### config.mk
export PLATFORM = asap7
export DESIGN_NAME = apb_master_arb
export DESIGN_NICKNAME = d
export VERILOG_FILES = /design/src/rtl/apb_arb_pkg.sv /design/src/rtl/apb_master_arb_rr_arbiter.sv /design/src/rtl/apb_master_arb.sv
export SDC_FILE = /design/constraint.sdc
export NUM_CORES = 1
export LEC_CHECK = 0
export BUFFER_PORTS_ARGS = -buffer_cell BUFx4_ASAP7_75t_R
export CAP_MARGIN = 10
export CORE_ASPECT_RATIO = 1.2
export CORE_UTILIZATION = 53
export CORNER = TC
export DETAILED_ROUTE_END_ITERATION = 8
export PLACE_DENSITY = 0.95
export SYNTH_ARGS = -nofsm -noshare
export SYNTH_HDL_FRONTEND = slang
export SYNTH_SLANG_ARGS = --single-unit
### constraint.sdc
# times in ps, capacitances in fF
create_clock -name pclk -period 548 [get_ports pclk]
set_input_delay 0 -clock pclk [delete_from_list [all_inputs] [get_ports pclk]]
set_output_delay 0 -clock pclk [all_outputs]
set_load 0.5 [all_outputs]
### src/rtl/apb_arb_pkg.sv
// rtl/apb_arb_pkg.sv - shared types and helpers for the APB master arbiter
package apb_arb_pkg;

  // Transfer sequencing states
  typedef enum logic [1:0] {
    IDLE   = 2'd0,
    SETUP  = 2'd1,
    ACCESS = 2'd2
  } state_t;

  // Default ACCESS-phase timeout, in cycles
  localparam int TIMEOUT_CYC_DFLT = 16;

  // Timeout counter width: must hold the value TIMEOUT_CYC itself
  function automatic int to_cnt_w(input int cyc);
    return $clog2(cyc + 1);
  endfunction

endpackage

### src/rtl/apb_master_arb_rr_arbiter.sv
// rtl/apb_master_arb_rr_arbiter.sv - rotating-priority arbiter owning its pointer
module rr_arbiter #(
  parameter int N = 4,
  localparam int IW = (N > 1) ? $clog2(N) : 1
) (
  input  logic          clk_i,
  input  logic          rst_i,
  input  logic [N-1:0]  req_i,
  input  logic          upd_i,
  output logic [N-1:0]  grant_o,
  output logic [IW-1:0] idx_o
);

  logic [IW-1:0] ptr_q, ptr_d;
  logic [IW-1:0] cand;
  logic          found;

  // First set request at ptr, ptr+1, ... wrapping at N
  always_comb begin
    grant_o = '0;
    idx_o   = '0;
    found   = 1'b0;
    cand    = '0;
    for (int k = 0; k < N; k++) begin
      cand = IW'((int'(ptr_q) + k) % N);
      if (!found && req_i[cand]) begin
        found         = 1'b1;
        grant_o[cand] = 1'b1;
        idx_o         = cand;
      end
    end
  end

  // Pointer moves one past the winner when the grant is taken
  always_comb begin
    ptr_d = ptr_q;
    if (upd_i && found) begin
      ptr_d = (idx_o == IW'(N - 1)) ? '0 : idx_o + 1'b1;
    end
  end

  // Pointer register; requester 0 has top priority out of reset
  always_ff @(posedge clk_i or posedge rst_i) begin
    if (rst_i) begin
      ptr_q <= '0;
    end else begin
      ptr_q <= ptr_d;
    end
  end

endmodule

### src/rtl/apb_master_arb.sv
// rtl/apb_master_arb.sv - N-requester APB master with round-robin arbitration (optional APB_TIMEOUT_EN)
module apb_master_arb
  import apb_arb_pkg::*;
#(
  parameter int N_REQ       = 4,
  parameter int ADDR_W      = 8,
  parameter int DATA_W      = 32,
  parameter int TIMEOUT_CYC = TIMEOUT_CYC_DFLT
) (
  input  logic                      pclk,
  input  logic                      preset,
  input  logic [N_REQ-1:0]          req,
  input  logic [N_REQ*ADDR_W-1:0]   req_addr,
  input  logic [N_REQ-1:0]          req_write,
  input  logic [N_REQ*DATA_W-1:0]   req_wdata,
  output logic [N_REQ-1:0]          done,
  output logic [DATA_W-1:0]         rsp_rdata,
  output logic                      rsp_err,
  output logic [ADDR_W-1:0]         paddr,
  output logic                      psel,
  output logic                      penable,
  output logic                      pwrite,
  output logic [DATA_W-1:0]         pwdata,
  input  logic [DATA_W-1:0]         prdata,
  input  logic                      pready,
  input  logic                      pslverr
);

  localparam int IDX_W = $clog2(N_REQ);

  if (N_REQ < 2 || TIMEOUT_CYC < 1) begin : g_param_check
    $error("apb_master_arb: N_REQ must be >= 2 and TIMEOUT_CYC >= 1");
  end

  state_t             state_q, state_d;
  logic [IDX_W-1:0]   gidx_q, gidx_d;
  logic               psel_q, psel_d;
  logic               penable_q, penable_d;
  logic [ADDR_W-1:0]  paddr_q, paddr_d;
  logic               pwrite_q, pwrite_d;
  logic [DATA_W-1:0]  pwdata_q, pwdata_d;
  logic [N_REQ-1:0]   done_q, done_d;
  logic [DATA_W-1:0]  rsp_rdata_q, rsp_rdata_d;
  logic               rsp_err_q, rsp_err_d;
  logic               arb_upd;
  logic [N_REQ-1:0]   arb_grant;
  logic [IDX_W-1:0]   arb_idx;
  logic               to_hit;

  rr_arbiter #(
    .N (N_REQ)
  ) u_arb (
    .clk_i   (pclk),
    .rst_i   (preset),
    .req_i   (req),
    .upd_i   (arb_upd),
    .grant_o (arb_grant),
    .idx_o   (arb_idx)
  );

`ifdef APB_TIMEOUT_EN
  localparam int CNT_W = to_cnt_w(TIMEOUT_CYC);

  logic [CNT_W-1:0] to_cnt_q, to_cnt_d;

  // Last stalled ACCESS cycle before the forced error
  assign to_hit = (to_cnt_q == CNT_W'(TIMEOUT_CYC - 1));

  // Counter clears in SETUP and counts ACCESS cycles without pready
  always_comb begin
    to_cnt_d = to_cnt_q;
    if (state_q == SETUP) begin
      to_cnt_d = '0;
    end else if (state_q == ACCESS && !pready && !to_hit) begin
      to_cnt_d = to_cnt_q + 1'b1;
    end
  end

  // Timeout counter register
  always_ff @(posedge pclk or posedge preset) begin
    if (preset) begin
      to_cnt_q <= '0;
    end else begin
      to_cnt_q <= to_cnt_d;
    end
  end
`else
  assign to_hit = 1'b0;
`endif

  // Next-state and registered-output logic for the transfer sequencer
  always_comb begin
    state_d     = state_q;
    gidx_d      = gidx_q;
    psel_d      = psel_q;
    penable_d   = penable_q;
    paddr_d     = paddr_q;
    pwrite_d    = pwrite_q;
    pwdata_d    = pwdata_q;
    done_d      = '0;
    rsp_rdata_d = '0;
    rsp_err_d   = 1'b0;
    arb_upd     = 1'b0;
    case (state_q)
      IDLE: begin
        if (|req) begin
          arb_upd = 1'b1;
          gidx_d  = arb_idx;
          for (int i = 0; i < N_REQ; i++) begin
            if (arb_grant[i]) begin
              paddr_d  = req_addr[i*ADDR_W +: ADDR_W];
              pwrite_d = req_write[i];
              pwdata_d = req_wdata[i*DATA_W +: DATA_W];
            end
          end
          psel_d    = 1'b1;
          penable_d = 1'b0;
          state_d   = SETUP;
        end
      end
      SETUP: begin
        penable_d = 1'b1;
        state_d   = ACCESS;
      end
      ACCESS: begin
        if (pready) begin
          done_d[gidx_q] = 1'b1;
          rsp_rdata_d    = pwrite_q ? '0 : prdata;
          rsp_err_d      = pslverr;
          psel_d         = 1'b0;
          penable_d      = 1'b0;
          state_d        = IDLE;
        end else if (to_hit) begin
          done_d[gidx_q] = 1'b1;
          rsp_err_d      = 1'b1;
          psel_d         = 1'b0;
          penable_d      = 1'b0;
          state_d        = IDLE;
        end
      end
      default: begin
        psel_d    = 1'b0;
        penable_d = 1'b0;
        state_d   = IDLE;
      end
    endcase
  end

  // State, payload latch and response registers
  always_ff @(posedge pclk or posedge preset) begin
    if (preset) begin
      state_q     <= IDLE;
      gidx_q      <= '0;
      psel_q      <= 1'b0;
      penable_q   <= 1'b0;
      paddr_q     <= '0;
      pwrite_q    <= 1'b0;
      pwdata_q    <= '0;
      done_q      <= '0;
      rsp_rdata_q <= '0;
      rsp_err_q   <= 1'b0;
    end else begin
      state_q     <= state_d;
      gidx_q      <= gidx_d;
      psel_q      <= psel_d;
      penable_q   <= penable_d;
      paddr_q     <= paddr_d;
      pwrite_q    <= pwrite_d;
      pwdata_q    <= pwdata_d;
      done_q      <= done_d;
      rsp_rdata_q <= rsp_rdata_d;
      rsp_err_q   <= rsp_err_d;
    end
  end

  assign psel      = psel_q;
  assign penable   = penable_q;
  assign paddr     = paddr_q;
  assign pwrite    = pwrite_q;
  assign pwdata    = pwdata_q;
  assign done      = done_q;
  assign rsp_rdata = rsp_rdata_q;
  assign rsp_err   = rsp_err_q;

endmodule
After elaboration in Yosys (flattened, before gate mapping)
Index checks and enable logic that the tools add are counted.

Output and inout port bits: 80. Register bits: 86. Logic and storage cells: 113. Input bits: 204.

Multiplexer cells: 60. Magnitude comparators: 10. Reduce and logical (&&, ||, !) cells: 19. Add/sub/neg operators: 4. Eq/ne operators: 5. Bitwise logic cells: 4.

Operators by type and width (count): $mux 32 (7); $mux 8 (4); $mux 1 (24); $mux 4 (6); $lt 2x3->1 const B (5); $mux 2 (7); $or 4x4->4 (3); $demux 1 s2 (5); $ge 2x1->1 const B (5); $logic_and 1x1->1 (9); $bmux 1 s2 (4); $pmux 1 s3 (2); $pmux 2 s3 (1); $reduce_and 3->1 (2); $add 2x1->2 const B (2); $add 2x2->2 const B (2); $eq 2x2->1 const B (2); $ne 2x2->1 const B (2); $reduce_and 2->1 (2); $reduce_bool 4->1 (1); $reduce_or 4->1 (1); $logic_not 1->1 (3); $eq 2x1->1 const B (1); $logic_not 2->1 (1); $not 1->1 (1).

Logic depth before layout (Yosys ltp)
Gate-level depths: netlist (run 1).

Depth after elaboration: 16. Mapped depth: 8. Depth with buffers taken out: 6.

Modules after synthesis
Synthesis (run 1) repeated with hierarchy kept, for this count alone.

Cell total of the unflattened synthesis: 623. Area total of the unflattened synthesis: 76.676 µm².

By module, submodules not included: apb_master_arb (area an instance 72.900 µm², cells each 591, times used 1, sequential area each 31.464 µm²); rr_arbiter (area an instance 3.776 µm², cells each 32, times used 1, sequential area each 0.758 µm²).

Least setup slack after synthesis (run 1)
OpenSTA, ideal clock, no wires.

Path kind: register -> register. From: reg u_arb.ptr_q[1]. To: reg pwdata_q[0] (netlist: pwdata[0]). Required time: 521.2 ps. Arrival: 236.7 ps. Path buffers: 2. Slack: 284.5 ps. Period minus slack after synthesis: 263.5 ps. Stages on the path, launching flop included: 8. Setup time: 26.8 ps. Path through: DFFASRHQNx1 > BUFx3 > INVx2 > AOI21x1 > OAI21x1 > BUFx3 > AOI211x1 > OAI21x1.

Word-level cells in the longest chain between the ends: 15. Elaborated cells on any way between the ends: 52. Classes of those cells: add/sub: 3; order compare: 8; mux: 26; bitwise: 3; reduce/logical: 12.

RTL lines: start, declared (line apb_master_arb_rr_arbiter.sv:14) `logic [IW-1:0] ptr_q, ptr_d;`; start signal, assigned (line apb_master_arb_rr_arbiter.sv:47) `ptr_q <= ptr_d;`; branches (longest 11 deep; another with $lt 2x3->1); $mux 4 (*) (line apb_master_arb_rr_arbiter.sv:26) `if (!found && req_i[cand]) begin`; $mux 32 (3 in a row) (line apb_master_arb.sv:110) `if (arb_grant[i]) begin`; end signal, assigned (line apb_master_arb.sv:169) `pwdata_q <= pwdata_d;`; end, declared (line apb_master_arb.sv:41) `logic [DATA_W-1:0] pwdata_q, pwdata_d;`.

Mark *: on every way between the ends. The select of a mux whose other input is x is not followed. A chain may end at the register's enable or synchronous reset.

Worst setup path in the final report (run 1)
From: reg state_q[0]. To: reg pwdata_q[0] (netlist: pwdata[0]).

Word-level cells in the longest chain between the ends: 2.

RTL lines: start, declared (line apb_master_arb.sv:35) `state_t state_q, state_d;`; start signal, assigned (line apb_master_arb.sv:163) `state_q <= state_d;`; $logic_not 2->1 (line apb_master_arb.sv:104) `case (state_q)`; $reduce_and 3->1 (no line).

Every way passes these cells.

==> impl_results.md, run 1 <==
* Worst min-delay path class: primary input to flip-flop
* First-pass GRT wire length at 4.293 mm
* R2R depth at 9
* RSZ-0062 raised after global routing: false
* Mapped Cells at 547
* Routed wl M4 at 662 um
* Commonest non-fill, non-tap cell in the layout: BUFx2
* Top cell type's share of synthesized area at 40.01%
* Pre-antenna DRT Iters at 4
* Top cells by area, synth: DFFASRHQNx1 40%, OAI21x1 12%, AOI211x1 8.9%
* Rows at 49
* Worst hold stages at 6
* RePlAce Congestion at 0.5536
* Worst slew pin tran at 254.6 ps
* DRC Markers at 0
* Layout area overhead at 75.74%
* Layout cell share with drive strength beyond 1 at 60.42%
* Most frequent cells in the layout: 401 x BUFx2, 292 x BUFx4, 87 x INVx1
* Hold Crit Start: req_addr[25]
* Outcome: finished, final reports clean
* Setup Viol. Count Final at 0
* GRT Total Usage at 16.68%
* Clock period minus worst slack at 468.2 ps
* Die Ht at 15.50 um
* H-tree levels at 3
* Yosys reg bits at 85
* DR WL/cell at 2.928 um
* Cell taking the most area after synthesis: DFFASRHQNx1
* Layout Nets at 1,485
* Hold Fails Final Rpt at 0
* Vias at 10.29k
* I/O Buffers at 283
* Fin area at 141.5 um2
* CTS tree: built
* Max VDD drop at 4.943 mV
* Register area share after synthesis at 40.01%
* Reg2Reg Setup Slack at 80 ps
* Slew HR at 20.44%
* FMAX at 2136 MHz
* GRT overflow at 0
* # diodes at 0
* Skew-Pair Late Insertion Delay at 68 ps
* Leakage power at 0.1168 uW
* Post-DP HPWL at 1.646 mm
* Worst Hold End: paddr[1]
* Max Slew Vio Count at 0
* Placed Area at 109.9 um2
* Final clock skew at 5.289 ps
* Max FO, Critical Path at 29
* Post-CTS sizing at 0
* Initial core utilization at 54.46%
* Final TNS setup at 0 ps
* DR iter-0 viols at 173
* M2 WL at 915 um
* Fin util at 95.71%
* Data required time of the worst path at 614 ps
* RR Endpoint: pwdata[0]
* Yosys Warn Count at 1
* CP Capture Type: flip-flop
* Clock transition at path regs at 33 ps
* Inserted Clock Buffers at 9
* IO Pins at 284
* Post-Route WL at 4.052 mm
* Critical path class: flip-flop to flip-flop
* Pin count of the biggest net entering global routing at 86
* Die area at 205.5 um2
* Syn Std Cell Area at 80.54 um2
* WP data arrival at 534 ps
* DR WL M3 at 2.044 mm
* Max_cap viols at 0
* Antenna viol nets, final at 0
* Max clock buf depth at 2
* Unique masters post-synth at 28
* Clock Sinks at 85
* Root Driver: BUFx4
* Via count of the first global-routing pass at 7,915
* Std-Cell Core Area at 147.9 um2
* Synth Area per Inst at 0.1472 um2
* Post-DR vias/cell at 7.432
* Startpoint Class: flip-flop
* Final period util at 85.44%
* RR Startpoint: state_q[0]
* Pwr dens at 9288 nW/um2
* Die width at 13.25 um
area by class of cell:
type,instances,area [um2]
clock buffers,10,0.9914
clock inverters,6,0.7727
fillers,282,6.342
inverters,91,4.141
multi-input cells,315,37.19
flip-flops and latches,85,32.22
well taps,98,2.858
tie cells,85,3.718
repair buffers,694,59.65
worst max path at each step:
stage | from | end | slack (ps) | depth (start not counted)
floorplan | u_arb.ptr_q[1] | pwdata[0] | 285 | 7
global placement | u_arb.ptr_q[1] | pwdata[6] | 203 | 5
detailed placement | u_arb.ptr_q[1] | paddr[0] | 198 | 5
CTS | state_q[0] | pwdata[5] | 162 | 7
global route | state_q[0] | pwrite | 89 | 9
finish | state_q[0] | pwdata[0] | 80 | 9
logic make-up (layout without fill, tap and decap cells):
kind of cell	count (synthesis)	in the layout	synth area share, %
other cells	1	85	0.05431
buf+inv	146	801	13.78
flops	85	85	40.01
compound gates	229	229	36.22
simple gates	86	86	9.938
sequential cells by signal (all words and copies together) (netlist names):
register,cells
psel,1
rsp_rdata,32
penable,1
done,4
pwdata,32
u_arb.ptr_q,2
paddr,8
state_q,1
rsp_err,1
pwrite,1
gidx_q,2
stage by stage:
stage                     power [uW]  setup WS (ps)  cells  hold WS [ps]
final                           1315          79.80   1384         1.295
after global routing            1335          89.02   1384         1.178
after global placement         861.5          202.6    966         27.36
after CTS                       1071          162.1   1181        -39.33
after detailed placement       872.9          198.2    966         27.51
after floorplan                770.3          284.5    631         2.338
metal layers:
metal / GRT usage (%) / vias to the layer above / share of wire [%]
M1: - / 3286 / -
M2: 32.04 / 5093 / 23
M3: 35.52 / 1549 / 50
M4: 5.403 / 348 / 16
M5: 8.646 / 6 / 10
M6: 0 / 4 / 0.074
M7: 0 / - / 0.22
critical path: stages, from the launching register on:
cell and delay [ps]:
DFFASRHQNx1 89, NAND3x2 84, NOR2x2 84, BUFx6f 50
OAI21x1 23, BUFx2 27, OAI21x1 10, BUFx2 22
BUFx2 19, BUFx2 18
Yosys cell counts (all sizes together):
cell	number
NOR2	2
OAI21	85
DFFASRHQN	85
AOI221	2
OR4	1
OA211	42
BUF	55
AOI211	41
AO221	4
INV	91
AOI21	46
NAND3	1
AND2	1
AO21	8
AND3	80
NAND2	1
OA21	1
TIEHI	1
power breakdown:
part	total (uW)	internal, uW	switching, uW
clock	116	37.7	78.1
combinational	911	448	462
sequential	288	240	47.8
total	1310	726	588
what timing repair did:
item / in CTS / in global routing
hold buffers: 199 / 201
hold endpoints to repair: 83 / 100
setup buffers: 0 / 0
No activity file was read; power rests on OpenSTA's default activity.
==> run 2: changes to the inputs <==
--- a/config.mk
+++ b/config.mk
@@ -14,4 +14,6 @@
 export PLACE_DENSITY = 0.95
 export SYNTH_ARGS = -nofsm -noshare
 export SYNTH_HDL_FRONTEND = slang
+export SYNTH_HIERARCHICAL = 1
+export SYNTH_MINIMUM_KEEP_SIZE = 0
 export SYNTH_SLANG_ARGS = --single-unit
==> run 2 against run 1 <==
Compared with the run above: clock skew up 0.51 ps; final cell count shrank 3.2%; clock power is 5% higher; core utilization down 3.8 points; synthesized cell count is 14% higher; sequential power down 1%; die area shrank 4.1%; critical path type unchanged; largest power group unchanged.
==> impl_results.md, run 2 <==
* Layout area overhead at 69.41%
* Yosys Warn Count at 33
* Hold_ws at 0.8770 ps
* Area of the multi-input gates at 30.59 um2
* Top cells by area, synth: DFFASRHQNx1 42%, INVx1 12%, AO222x2 9.1%
* Startpoint Class: flip-flop
* I/O Buffers at 283
* Commonest non-fill, non-tap cell in the layout: BUFx4
* Unique masters post-synth at 31
* # Post-CTS Setup Buffers at 0
* Synth Area per Inst at 0.1231 um2
* Layout Nets at 1,443
* DR iter-0 viols at 170
* First-pass GRT wire length at 4.313 mm
* Worst-path cell chain: INVx1 -> AO21x1 -> AO221x2 -> INVx1 -> AND2x2 -> INVx1 -> AND2x2 -> AO222x2 -> BUFx2 -> AOI21x1 -> BUFx2
* GRT overflow at 0
* DR WL/cell at 2.369 um
* Initial core utilization at 54.24%
* M2 WL at 723 um
* IO Pins at 284
* Max clock buf depth at 2
* Pre-antenna DRT Iters at 4
* WP data arrival at 557 ps
* H-tree levels at 3
* Pwr dens at 9119 nW/um2
* Layout cell share with drive strength beyond 1 at 54.42%
* R2R depth at 11
* Clock Sinks at 85
* Rows at 48
* Clock period minus worst slack at 506.3 ps
* Top delay family on crit path: compound AO/OA/AOI/OAI gates
* Fin cells at 1,340
* Pin count of the biggest net entering global routing at 56
* Fill count at 401
* Post-Route WL at 3.175 mm
* Max FO, Critical Path at 40
* Slew HR at 15.79%
* Skew-Pair Late Insertion Delay at 67 ps
* Yosys reg bits at 85
* Most frequent cells in the layout: 292 x BUFx4, 271 x BUFx2, 212 x INVx1
* Vias at 8,847
* Hold Fails Final Rpt at 0
* RSZ-0062 raised after global routing: false
* Max VDD drop at 5.149 mV
* Crit path top cell by count: INVx1
* GRT Total Usage at 17.70%
* FMAX at 1975 MHz
* Worst slew pin tran at 269.5 ps
* Mapped Cells at 623
* Die width at 12.98 um
* Clock transition at path regs at 32 ps
* Setup Viol. Count Final at 0
* Final TNS setup at 0 ps
* Via count of the first global-routing pass at 8,440
* Cells after DPL at 1,053
* RePlAce Congestion at 0.5491
* Outcome: finished, final reports clean
* Placed Area at 108.3 um2
* Routed wl M4 at 517 um
* Inserted Clock Buffers at 9
* Ys flop type: DFFASRHQNx1
* Fin area at 129.9 um2
* Post-DP HPWL at 1.682 mm
* Register area share after synthesis at 42.02%
* Most common cell in the netlist: INVx1
* Cell taking the most area after synthesis: DFFASRHQNx1
* Leakage power at 0.1071 uW
* CP max-delay cell: DFFASRHQNx1
* Worst min-delay path class: primary input to flip-flop
* # diodes at 0
* CTS tree: built
* Commonest cells post-synth: 213 x INVx1, 85 x DFFASRHQNx1, 49 x AO21x1, 42 x AND2x2, 42 x NOR2x1
* DRC Markers at 0
* Die Ht at 15.18 um
* Data required time of the worst path at 598 ps
* Critical path class: flip-flop to flip-flop
* CP max stage delay at 76 ps
* Max_cap viols at 0
* Worst hold stages at 5
* CP Capture Type: flip-flop
* Top cell type's share of synthesized area at 42.02%
* Post-DR vias/cell at 6.602
* Levels on crit path at 11
* DR WL M3 at 1.660 mm
* Async set-reset flop share out of synthesis at 100.0%
* Root Driver: BUFx4
* Area taken by flip-flops and latches at 32.22 um2
* Std-Cell Core Area at 141.4 um2
* Antenna viol nets, final at 0
* Final period util at 92.39%
* Syn Std Cell Area at 76.68 um2
* Bufs and invs on worst path at 5
* Max Slew Vio Count at 0
* Die area at 197.0 um2
* Final clock skew at 5.801 ps
## run 2: cell type report
| type | count | area share, % |
|---|---|---|
| timing repair buffer | 561 | 37.96 |
| clock inverter | 5 | 0.4041 |
| sequential | 85 | 24.81 |
| tap | 96 | 2.155 |
| clock buffer | 11 | 0.9765 |
| tie | 85 | 2.862 |
| multi-input combinational | 282 | 23.55 |
| inverter | 215 | 7.285 |
## run 2: what timing repair did
action,CTS,global route
resized for setup,0,0
hold buffers,215,56
endpoints found under the setup margin,0,0
endpoints found under the hold margin,128,16
## run 2: path summary, 6_finish.rpt
kind	to	slack (ps)	start
worst min-delay path	rsp_rdata[21]	0.9	prdata[21]
worst max register to register	pwdata[2]	42	u_arb/ptr_q[1]
max in group asynchronous	pwdata[2]	378	preset
worst min register to register	paddr[6]	60	paddr[6]
min in group asynchronous	u_arb/ptr_q[1]	2	preset
worst max-delay path	pwdata[2]	42	u_arb/ptr_q[1]
## run 2: through the flow
stage | total power [uW] | utilization (%) | setup WS (ps)
2_1_floorplan | 764.4 | - | 176.9
3_3_place_gp | 861.1 | 76.64 | 106.2
3_5_place_dp | 874.2 | 76.64 | 96.97
4_1_cts | 1092 | 89.00 | 67.08
5_1_grt | 1213 | 91.88 | 35.92
6_report | 1185 | 91.88 | 41.72
## run 2: tightest hold or removal path: stages
cell,delay [ps]
BUFx2,15
BUFx4,24
BUFx2,18
AND3x1,14
BUFx2,18
## run 2: logic make-up (layout without fill, tap and decap cells)
| family | after synthesis | count (layout) | synth area share, % |
|---|---|---|---|
| flops | 85 | 85 | 42.02 |
| other cells | 2 | 85 | 0.1141 |
| buf+inv | 254 | 792 | 17.97 |
| compound gates | 144 | 144 | 23.35 |
| simple gates | 138 | 138 | 16.54 |
## run 2: layer usage
layer | global-route usage, % | share of wire (%) | up-vias
M7 | 0.4638 | 0.25 | -
M6 | 0.09940 | 0.031 | 4
M5 | 8.745 | 8.3 | 8
M4 | 7.457 | 16 | 244
M3 | 39.64 | 52 | 1077
M2 | 29.79 | 23 | 4432
M1 | - | - | 3082
## run 2: report_power, final
group	total (uW)	switching [uW]	internal (uW)
Clock	122	74.4	47.8
Sequential	284	48.2	236
Combinational	778	350	428
Total	1180	472	712
==> run 3: changes to the inputs <==
--- a/config.mk
+++ b/config.mk
@@ -5,10 +5,11 @@
 export SDC_FILE = /design/constraint.sdc
 export NUM_CORES = 1
 export LEC_CHECK = 0
+export ABC_AREA = 1
 export BUFFER_PORTS_ARGS = -buffer_cell BUFx4_ASAP7_75t_R
 export CAP_MARGIN = 10
 export CORE_ASPECT_RATIO = 1.2
-export CORE_UTILIZATION = 53
+export CORE_UTILIZATION = 55
 export CORNER = TC
 export DETAILED_ROUTE_END_ITERATION = 8
 export PLACE_DENSITY = 0.95
==> run 3 against run 2 <==
Compared with the run above: maximum frequency down 6.8%; global-route usage is 0.86 points lower; via count is 15% higher; highest routed layer unchanged; worst hold slack worse by 0.29 ps; count of clock-buffer cells in the layout decreased by 1; clock skew shrank 2.0 ps.
==> impl_results.md, run 3 <==
* Startpoint Class: flip-flop
* Critical path class: flip-flop to flip-flop
* Layout area overhead at 59.86%
* Layout Nets at 1,645
* Top cell type's share of synthesized area at 33.89%
* Std-Cell Core Area at 170.8 um2
* Mapped Cells at 800
* DR iter-0 viols at 213
* Die width at 14.00 um
* Most frequent cells in the layout: 303 x BUFx2, 292 x BUFx4, 218 x INVx1
* Antenna viol nets, final at 0
* CP max-delay cell: DFFASRHQNx1
* Final period util at 99.16%
* Post-DR vias/cell at 6.573
* R2R depth at 16
* Register area share after synthesis at 33.89%
* GRT overflow at 0
* Max_cap viols at 0
* Cell taking the most area after synthesis: DFFASRHQNx1
* Pin count of the biggest net entering global routing at 84
* DRC Markers at 0
* Inserted Clock Buffers at 9
* DR WL/cell at 2.219 um
* First-pass GRT wire length at 4.860 mm
* # diodes at 0
* Commonest cells post-synth: 220 x INVx1, 131 x OAI21x1, 91 x AOI21x1, 91 x NAND2x1, 85 x DFFASRHQNx1
* Yosys reg bits at 85
* Hold Fails Final Rpt at 0
* CP Capture Type: flip-flop
* Worst slew pin tran at 269.0 ps
* Max clock buf depth at 2
* Worst-path cell chain: BUFx3 -> INVx2 -> NAND2x2 -> NAND2x1 -> NAND2x1 -> OAI21x1 -> NAND2x1 -> AOI21x1 -> AND2x2 -> BUFx8 -> NAND2x1 -> OAI21x1 -> AOI21x1 -> BUFx2 -> OAI21x1 -> BUFx2
* GRT Total Usage at 16.84%
* CTS tree: built
* Via count of the first global-routing pass at 9,618
* H-tree levels at 3
* Most common cell in the netlist: INVx1
* Crit path top cell by count: NAND2x1
* RePlAce Congestion at 0.5421
* Setup Viol. Count Final at 0
* Max Slew Vio Count at 0
* Worst hold stages at 6
* Skew-Pair Late Insertion Delay at 65 ps
* Clock period minus worst slack at 543.4 ps
* Die area at 229.7 um2
* IO Pins at 284
* Async set-reset flop share out of synthesis at 100.0%
* Yosys Warn Count at 33
* Syn Std Cell Area at 95.09 um2
* Top cells by area, synth: DFFASRHQNx1 34%, OAI21x1 16%, AOI21x1 11%
* Ys flop type: DFFASRHQNx1
* Layout cell share with drive strength beyond 1 at 43.78%
* Final clock skew at 3.811 ps
* I/O Buffers at 283
* Unique masters post-synth at 25
* Pre-antenna DRT Iters at 4
* Post-DP HPWL at 1.837 mm
* Final TNS setup at 0 ps
* Outcome: finished, final reports clean
* Data required time of the worst path at 612 ps
* FMAX at 1840 MHz
* CP max stage delay at 58 ps
* # Post-CTS Setup Buffers at 0
* Clock transition at path regs at 30 ps
* Worst min-delay path class: primary input to flip-flop
* Clock Sinks at 85
* Rows at 53
* Max FO, Critical Path at 82
* Root Driver: BUFx4
* Slew HR at 15.95%
* Die Ht at 16.40 um
* WP data arrival at 608 ps
* Commonest non-fill, non-tap cell in the layout: BUFx2
* Vias at 10.20k
* Initial core utilization at 55.68%
* Synth Area per Inst at 0.1189 um2
* Post-Route WL at 3.444 mm
==> run 3: cell count changes after synthesis, moves of 12 or more <==
cell,previous run,this run
BUFx2,23,35
NAND3x1,0,44
BUFx3,0,13
AO21x1,49,5
AO222x2,40,0
AOI21x1,41,91
OAI21x1,4,131
AND2x2,42,5
NOR2x1,42,21
NAND2x1,4,91
==> run 3: per-layer routing <==
metal	vias up	wire length, um	global-route usage, %
M6	2	0	0.02777
M7	-	2	0.1251
M5	2	284	8.213
M2	5208	901	32.20
M3	1086	1776	36.94
M1	3642	-	-
M4	262	477	4.764
==> run 3: cell type report <==
type / count / area [um2]
timing repair buffer: 598 / 52.46
multi-input combinational: 439 / 48.83
sequential: 85 / 32.22
fill: 540 / 18.76
inverter: 223 / 9.842
tie: 85 / 3.718
tap: 106 / 3.091
clock buffer: 10 / 1.094
clock inverter: 6 / 0.7582
==> run 3: logic make-up (layout without fill, tap and decap cells) <==
kind of cell	count (synthesis)	in the layout	synth area share, %
and+or+nand+nor	207	207	22.88
AOI/OAI and AO/OA	229	229	27.95
other	2	85	0.09200
DFF	85	85	33.89
xor gates and xnor gates	3	3	0.5213
buffers and inverters	274	837	14.67
==> run 3: worst max-delay path: cells and delay by family, from the launching register on <==
kind            cells  cell delay (ps)
compound gates      5               97
buf+inv             5              158
flops               1               58
simple gates        6              171
==> run 3: path summary, 6_finish.rpt <==
path                                start              to  slack, ps
setup / recovery           u_arb/ptr_q[0]        paddr[7]          5
hold / removal             req_wdata[124]      pwdata[28]        0.6
setup reg to reg           u_arb/ptr_q[0]        paddr[7]          5
hold reg to reg                      psel            psel         70
max in group asynchronous          preset   rsp_rdata[10]        459
min in group asynchronous          preset  u_arb/ptr_q[0]          5
==> run 3: per-stage QoR <==
| stage | util, % | setup WS (ps) | hold slack [ps] | cells | instance area, um2 |
|---|---|---|---|---|---|
| floorplan | - | 119.0 | -16.04 | 883 | 98.72 |
| global placement | 74.94 | 67.47 | 11.55 | 1233 | 128.0 |
| detailed placement | 74.94 | 55.85 | 11.60 | 1233 | 128.0 |
| CTS | 86.87 | 26.51 | -24.92 | 1503 | 148.4 |
| global route | 89.01 | -1.480 | 0.2377 | 1552 | 152.0 |
| finish | 89.01 | 4.579 | 0.5825 | 1552 | 152.0 |
==> run 3: timing repair <==
action,in CTS,in global routing
endpoints found under the hold margin,104,31
endpoints found under the setup margin,0,29
hold buffers,254,49
gates resized for setup,0,3
Power of run 3 is not shown: default switching activity piles up to over one toggle a cycle in this logic, so the estimate is an artifact.
